--- config.mk ---
export PLATFORM = asap7
export DESIGN_NAME = bit_serial_adder_flat
export DESIGN_NICKNAME = d
export VERILOG_FILES = /design/src/rtl/bit_serial_adder_pkg.sv /design/src/rtl/bit_serial_adder_if.sv /design/src/rtl/bit_serial_adder_fa.sv /design/src/rtl/bit_serial_adder.sv /design/src/flat_wrapper.sv
export SDC_FILE = /design/constraint.sdc
export NUM_CORES = 1
export LEC_CHECK = 0
export BUFFER_PORTS_ARGS = -buffer_cell BUFx4_ASAP7_75t_R
export CELL_PAD_IN_SITES_DETAIL_PLACEMENT = 1
export CELL_PAD_IN_SITES_GLOBAL_PLACEMENT = 2
export CORE_MARGIN = 0.5
export CORE_UTILIZATION = 36
export CORNER = TC
export CTS_CLUSTER_DIAMETER = 25
export DETAILED_ROUTE_END_ITERATION = 6
export PLACE_DENSITY = 0.85
export RECOVER_POWER = 25
export SYNTH_ARGS = -nofsm -noshare
export SYNTH_HDL_FRONTEND = slang
export SYNTH_SLANG_ARGS = --single-unit
--- constraint.sdc ---
# times in ps, capacitances in fF
create_clock -name clk -period 219 [get_ports clk]
set_input_delay 32.85 -clock clk [delete_from_list [all_inputs] [get_ports clk]]
set_output_delay 32.85 -clock clk [all_outputs]
set_load 1 [all_outputs]
--- src/rtl/bit_serial_adder_pkg.sv ---
// rtl/bit_serial_adder_pkg.sv - shared FSM encodings, default width and add/sub opcodes
package bit_serial_adder_pkg;

    typedef enum logic [1:0] {
        ST_IDLE = 2'd0,
        ST_RUN  = 2'd1,
        ST_DONE = 2'd2
    } state_e;

    localparam int   DEFAULT_WIDTH = 8;
    localparam logic OP_ADD        = 1'b0;
    localparam logic OP_SUB        = 1'b1;

    function automatic logic is_sub(input logic op);
        return op == OP_SUB;
    endfunction

endpackage

--- src/rtl/bit_serial_adder_if.sv ---
// rtl/bit_serial_adder_if.sv - request/result bundle; zero flag present with BIT_SERIAL_ADDER_ZERO_FLAG_EN
interface bit_serial_adder_if
    import bit_serial_adder_pkg::*;
#(
    parameter int WIDTH = DEFAULT_WIDTH
);
    logic             start;
    logic             sub;
    logic [WIDTH-1:0] a;
    logic [WIDTH-1:0] b;
    logic             busy;
    logic             done;
    logic [WIDTH-1:0] sum;
    logic             cout;
    logic             overflow;
`ifdef BIT_SERIAL_ADDER_ZERO_FLAG_EN
    logic             zero;

    modport master (
        output start, sub, a, b,
        input  busy, done, sum, cout, overflow, zero
    );
    modport slave (
        input  start, sub, a, b,
        output busy, done, sum, cout, overflow, zero
    );
`else
    modport master (
        output start, sub, a, b,
        input  busy, done, sum, cout, overflow
    );
    modport slave (
        input  start, sub, a, b,
        output busy, done, sum, cout, overflow
    );
`endif
endinterface

--- src/rtl/bit_serial_adder_fa.sv ---
// rtl/bit_serial_adder_fa.sv - 1-bit full-adder cell
module bit_serial_adder_fa (
    input  logic x,
    input  logic y,
    input  logic cin,
    output logic z,
    output logic cout
);
    assign z    = x ^ y ^ cin;
    assign cout = (x & y) | (cin & (x ^ y));
endmodule

--- src/rtl/bit_serial_adder.sv ---
// rtl/bit_serial_adder.sv - WIDTH-bit serial add/subtract, one bit per cycle LSB first; zero flag with BIT_SERIAL_ADDER_ZERO_FLAG_EN
module bit_serial_adder
    import bit_serial_adder_pkg::*;
#(
    parameter int WIDTH = DEFAULT_WIDTH
) (
    input  logic              clk,
    input  logic              rst_n,
    bit_serial_adder_if.slave bus
);
    localparam int                CNT_W = $clog2(WIDTH);
    localparam logic [CNT_W-1:0]  LAST  = CNT_W'(WIDTH - 1);

    state_e             state_q, state_d;
    logic [CNT_W-1:0]   cnt_q, cnt_d;
    logic               carry_q, carry_d;
    logic [WIDTH-1:0]   opa_q, opa_d;
    logic [WIDTH-1:0]   opb_q, opb_d;
    logic [WIDTH-1:0]   res_q, res_d;
    logic [WIDTH-1:0]   sum_q, sum_d;
    logic               cout_q, cout_d;
    logic               ovf_q, ovf_d;
`ifdef BIT_SERIAL_ADDER_ZERO_FLAG_EN
    logic               zero_q, zero_d;
`endif

    logic fa_z;
    logic fa_cout;

    bit_serial_adder_fa u_fa (
        .x    (opa_q[0]),
        .y    (opb_q[0]),
        .cin  (carry_q),
        .z    (fa_z),
        .cout (fa_cout)
    );

    always_comb begin
        state_d = state_q;
        cnt_d   = cnt_q;
        carry_d = carry_q;
        opa_d   = opa_q;
        opb_d   = opb_q;
        res_d   = res_q;
        sum_d   = sum_q;
        cout_d  = cout_q;
        ovf_d   = ovf_q;
`ifdef BIT_SERIAL_ADDER_ZERO_FLAG_EN
        zero_d  = zero_q;
`endif
        case (state_q)
            ST_IDLE, ST_DONE: begin
                state_d = ST_IDLE;
                if (bus.start) begin
                    // Subtraction is a + ~b + 1: the +1 enters as the initial carry.
                    opa_d   = bus.a;
                    opb_d   = is_sub(bus.sub) ? ~bus.b : bus.b;
                    carry_d = is_sub(bus.sub);
                    cnt_d   = '0;
                    state_d = ST_RUN;
                end
            end
            ST_RUN: begin
                opa_d   = opa_q >> 1;
                opb_d   = opb_q >> 1;
                res_d   = {fa_z, res_q[WIDTH-1:1]};
                carry_d = fa_cout;
                cnt_d   = cnt_q + 1'b1;
                if (cnt_q == LAST) begin
                    // Results publish only here so sum holds the previous op during RUN.
                    cnt_d   = '0;
                    sum_d   = res_d;
                    cout_d  = fa_cout;
                    ovf_d   = carry_q ^ fa_cout;
`ifdef BIT_SERIAL_ADDER_ZERO_FLAG_EN
                    zero_d  = (res_d == '0);
`endif
                    state_d = ST_DONE;
                end
            end
            default: state_d = ST_IDLE;
        endcase
    end

    always_ff @(posedge clk or negedge rst_n) begin
        if (!rst_n) begin
            state_q <= ST_IDLE;
            cnt_q   <= '0;
            carry_q <= 1'b0;
            opa_q   <= '0;
            opb_q   <= '0;
            res_q   <= '0;
            sum_q   <= '0;
            cout_q  <= 1'b0;
            ovf_q   <= 1'b0;
`ifdef BIT_SERIAL_ADDER_ZERO_FLAG_EN
            zero_q  <= 1'b0;
`endif
        end else begin
            state_q <= state_d;
            cnt_q   <= cnt_d;
            carry_q <= carry_d;
            opa_q   <= opa_d;
            opb_q   <= opb_d;
            res_q   <= res_d;
            sum_q   <= sum_d;
            cout_q  <= cout_d;
            ovf_q   <= ovf_d;
`ifdef BIT_SERIAL_ADDER_ZERO_FLAG_EN
            zero_q  <= zero_d;
`endif
        end
    end

    assign bus.busy     = (state_q == ST_RUN);
    assign bus.done     = (state_q == ST_DONE);
    assign bus.sum      = sum_q;
    assign bus.cout     = cout_q;
    assign bus.overflow = ovf_q;
`ifdef BIT_SERIAL_ADDER_ZERO_FLAG_EN
    assign bus.zero     = zero_q;
`endif

endmodule

--- src/flat_wrapper.sv ---
// flat-port wrapper written by rule: the top's interface ports become plain ports
module bit_serial_adder_flat import bit_serial_adder_pkg::*;
#(
    parameter int WIDTH = DEFAULT_WIDTH
)
  (clk, rst_n, bus_start, bus_sub, bus_a, bus_b, bus_busy, bus_done, bus_sum, bus_cout, bus_overflow);
  bit_serial_adder_if #(.WIDTH(WIDTH)) bus_i ();
  input  logic clk;
  input  logic rst_n;
  input wire logic [$bits(bus_i.start)-1:0] bus_start;
  input wire logic [$bits(bus_i.sub)-1:0] bus_sub;
  input wire logic [$bits(bus_i.a)-1:0] bus_a;
  input wire logic [$bits(bus_i.b)-1:0] bus_b;
  output wire logic [$bits(bus_i.busy)-1:0] bus_busy;
  output wire logic [$bits(bus_i.done)-1:0] bus_done;
  output wire logic [$bits(bus_i.sum)-1:0] bus_sum;
  output wire logic [$bits(bus_i.cout)-1:0] bus_cout;
  output wire logic [$bits(bus_i.overflow)-1:0] bus_overflow;
  assign bus_i.start = bus_start;
  assign bus_i.sub = bus_sub;
  assign bus_i.a = bus_a;
  assign bus_i.b = bus_b;
  assign bus_busy = bus_i.busy;
  assign bus_done = bus_i.done;
  assign bus_sum = bus_i.sum;
  assign bus_cout = bus_i.cout;
  assign bus_overflow = bus_i.overflow;
  bit_serial_adder #(.WIDTH(WIDTH)) u_core (.clk(clk), .rst_n(rst_n), .bus(bus_i));
endmodule
==> results.toml <==
[drt]
wl_m2_um = 204
detailedRoute.firstPassIterationCount = 4
route.m3.wl_um = 263
wl_m4_um = 35
vias = 1949
wl_per_cell_um = 1.57
drtAntennaViolNets = 0
drc_errors = 0
dr.max_layer_used = "M5"
drt-total-wl_um = 521
vias_per_cell = 5.89
first_iter_violations = 70

[synthesis]
synth.cell_area_um2 = 29.1
synth_ff_type = "DFFASRHQNx1"
ys_ff_latch = 39
yosysTopAreaCell = "DFFASRHQNx1"
ys_top_cells_by_area = "DFFASRHQNx1 (51%), AO221x2 (8.3%), AOI21x1 (6.8%), INVx1 (5.0%), AND3x1 (4.8%)"
yosysTopAreaCellShare_pct = 50.8
synthTopCellsByCount = "DFFASRHQNx1 (39), INVx1 (33), AOI21x1 (17)"
synthArstFlopShare_pct = 100
yosys_warnings = 1
synth_most_common_cell = "DFFASRHQNx1"
postSynthCellCount = 178
syn_avg_cell_area_um2 = 0.163
ys_types = 28
synth-seq-area-share_pct = 50.8

[floorplan]
die_area_um2 = 99.8
core_um2 = 79.4
io_pins = 32
die_height_um = 9.99
rows = 33
die_x_um = 9.99
start_util_pct = 36.6

[clock_network]
cts_buffers = 5
clk_pin_slew_worst_paths_ps = 34
root_buffer = "BUFx2"
clk_path_buf_depth = 2
cts_tree = "done"
htree_levels = 2
clock_latency_ps = 54
cts.sinks = 39

[power]
swShare_pct = 36.2
pwr_density_cell_mw_per_mm2 = 29300
p_seq_share_pct = 37.9
p_int_mw = 0.704
p_clk_share_pct = 10.7
switching_power_mw = 0.400
p_leak_nw = 24.9
share_comb_of_total_power_pct = 51.5
peakVddDrop_mv = 6.54
p_total_mw = 1.10

[sta]
tightest_slew_ps = 170
rsz0062_at_grt = "yes"
setup_viol = 23
max_freq_ghz = 4.30
hold_viol_final = 0
post-route-period-util_pct = 106
whs_ps = 10.9
max_slew_margin_pct = 47.0
skew_ps = 5.65
period_needed_ps = 233
setup_slack_ps = -13.5
maxSlewViolCount = 0

[setup_path]
crit_fanout = 3
crit_top_cell = "BUFx6f"
max_stage_delay_ps = 83
crit_chain = "BUFx6f, AND2x4, BUFx6f"
crit_arrival_ps = 200
cpMaxStageDelayCell = "DFFASRHQNx1"
startpoint_type = "flip-flop"
rrSetupSlack_ps = -11
end_kind = "primary output"
r2r-start = "u_core.state_q[0]"
required_ps = 186
crit_start = "u_core.state_q[0]"
critPathKind = "flip-flop to primary output"

[place]
dp_hpwl_um = 345
post_dp_cell_area_um2 = 35.4
io_buffers = 31
gp_congestion = 0.504

[layout]
post-route-util_pct = 47.4
finalNetCount = 285
fin_area_um2 = 37.6
drive_gt1_share_pct = 37.4
areaGrowthSynthToFinish_pct = 29.4
antennaDiodeCount = 0

[global_route]
grt-ovfl-total = 0
grt_max_degree = 40
grt_usage_pct = 6.91
grt_pass1_vias = 1849
grt_pass1_wl_um = 861

[hold_path]
hold_start = "bus_a[7]"
hold_class = "input pin to flip-flop"

[job]
drv_cap = 0

[outcome]
status = "complete, but fails checks"
failed_checks = "negative setup slack"
==> layout by cell type, fill, tap and decap left out <==
cell type	instances
INVx5	1
INVx4	1
OA31x2	2
AND2x4	1
BUFx4	28
INVx1	32
AOI21x1	17
INVx3	1
BUFx10	1
AO32x2	2
XNOR2x2	8
AO21x1	1
XOR2x2	1
NAND2x2	2
OA21x2	3
BUFx2	10
AO31x2	2
AND3x1	16
BUFx6f	6
BUFx3	14
DFFASRHQNx1	39
OAI21x1	1
AO221x2	15
AND4x1	10
OA211x2	1
FAx1	1
TIEHIx1	39
OR5x1	1
NOR3x1	1
NOR2x1	8
==> stage by stage <==
step / setup slack (ps) / instances / TNS, ps
after global routing: -22.1 / 331 / -328
after CTS: -13.3 / 328 / -129
after global placement: 5.15 / 309 / 0
after floorplan: -8.38 / 216 / -140
after detailed placement: -1.33 / 309 / -1.33
final: -13.5 / 331 / -173
==> path summary, 6_finish.rpt <==
check / to / depth (start not counted)
min reg2reg: u_core.bus.sum[1] / 1
max reg2reg: u_core.bus.sum[5] / 4
min in group asynchronous: u_core.opa_q[5] / 2
min: u_core.opa_q[7] / 2
max: bus_done / 3
max in group asynchronous: u_core.res_q[5] / 2
==> layer usage <==
layer / global-route usage, % / vias to the layer above
M1: - / 741
M2: 16.0 / 1095
M3: 13.7 / 83
M4: 1.94 / 30
M5: 2.22 / 0
M6: 0 / 0
M7: 0 / -
==> state kept, by name, indices dropped and copies added (netlist names) <==
| register | count |
|---|---|
| u_core.cnt_q | 3 |
| u_core.state_q | 2 |
| u_core.opa_q | 8 |
| u_core.res_q | 7 |
| u_core.carry_q | 1 |
| u_core.bus.overflow | 1 |
| u_core.bus.sum | 8 |
| u_core.bus.cout | 1 |
| u_core.opb_q | 8 |
==> final cells by class <==
cell class / instances / area (um2)
multi-input cells: 93 / 11.7
clock buffers: 8 / 0.714
inverters: 35 / 1.66
flip-flops and latches: 39 / 14.8
fillers: 505 / 41.8
repair buffers: 51 / 5.18
well taps: 66 / 1.92
tie cells: 39 / 1.71
==> kinds of logic (layout without fill, tap and decap cells) <==
logic type               count (synthesis)  in the layout  share of synthesized area (%)
buffers and inverters                   47             94                           9.82
AO/OA/AOI/OAI                           42             44                           20.6
flip-flops                              39             39                           50.8
AND/OR/NAND/NOR                         39             39                           13.0
XOR/XNOR                                 9              9                           4.96
adder cells (fa/ha/maj)                  1              1                          0.702
other                                    1             39                          0.150
==> worst max-delay path, delay by kind of cell, from the launching register on <==
family / cells / cell delay [ps]
buffers and inverters: 2 / 44
DFF: 1 / 83
and+or+nand+nor: 1 / 19
==> power by group through the flow <==
stage,logic (mW),registers [mW],clock network (mW)
after global placement,0.500,0.428,0
after global routing,0.599,0.425,0.125
final,0.568,0.418,0.118
after floorplan,0.414,0.427,0
after detailed placement,0.508,0.429,0
after CTS,0.555,0.420,0.119
==> timing repair <==
item                       CTS  global route
cloned                       2             1
gates resized for setup      8             2
setup endpoints to repair   11            33
hold buffers                 1             0
pin swaps                    1             2
setup buffers                8             2
hold endpoints to repair    39             0
(Power assumes the default switching activity.)
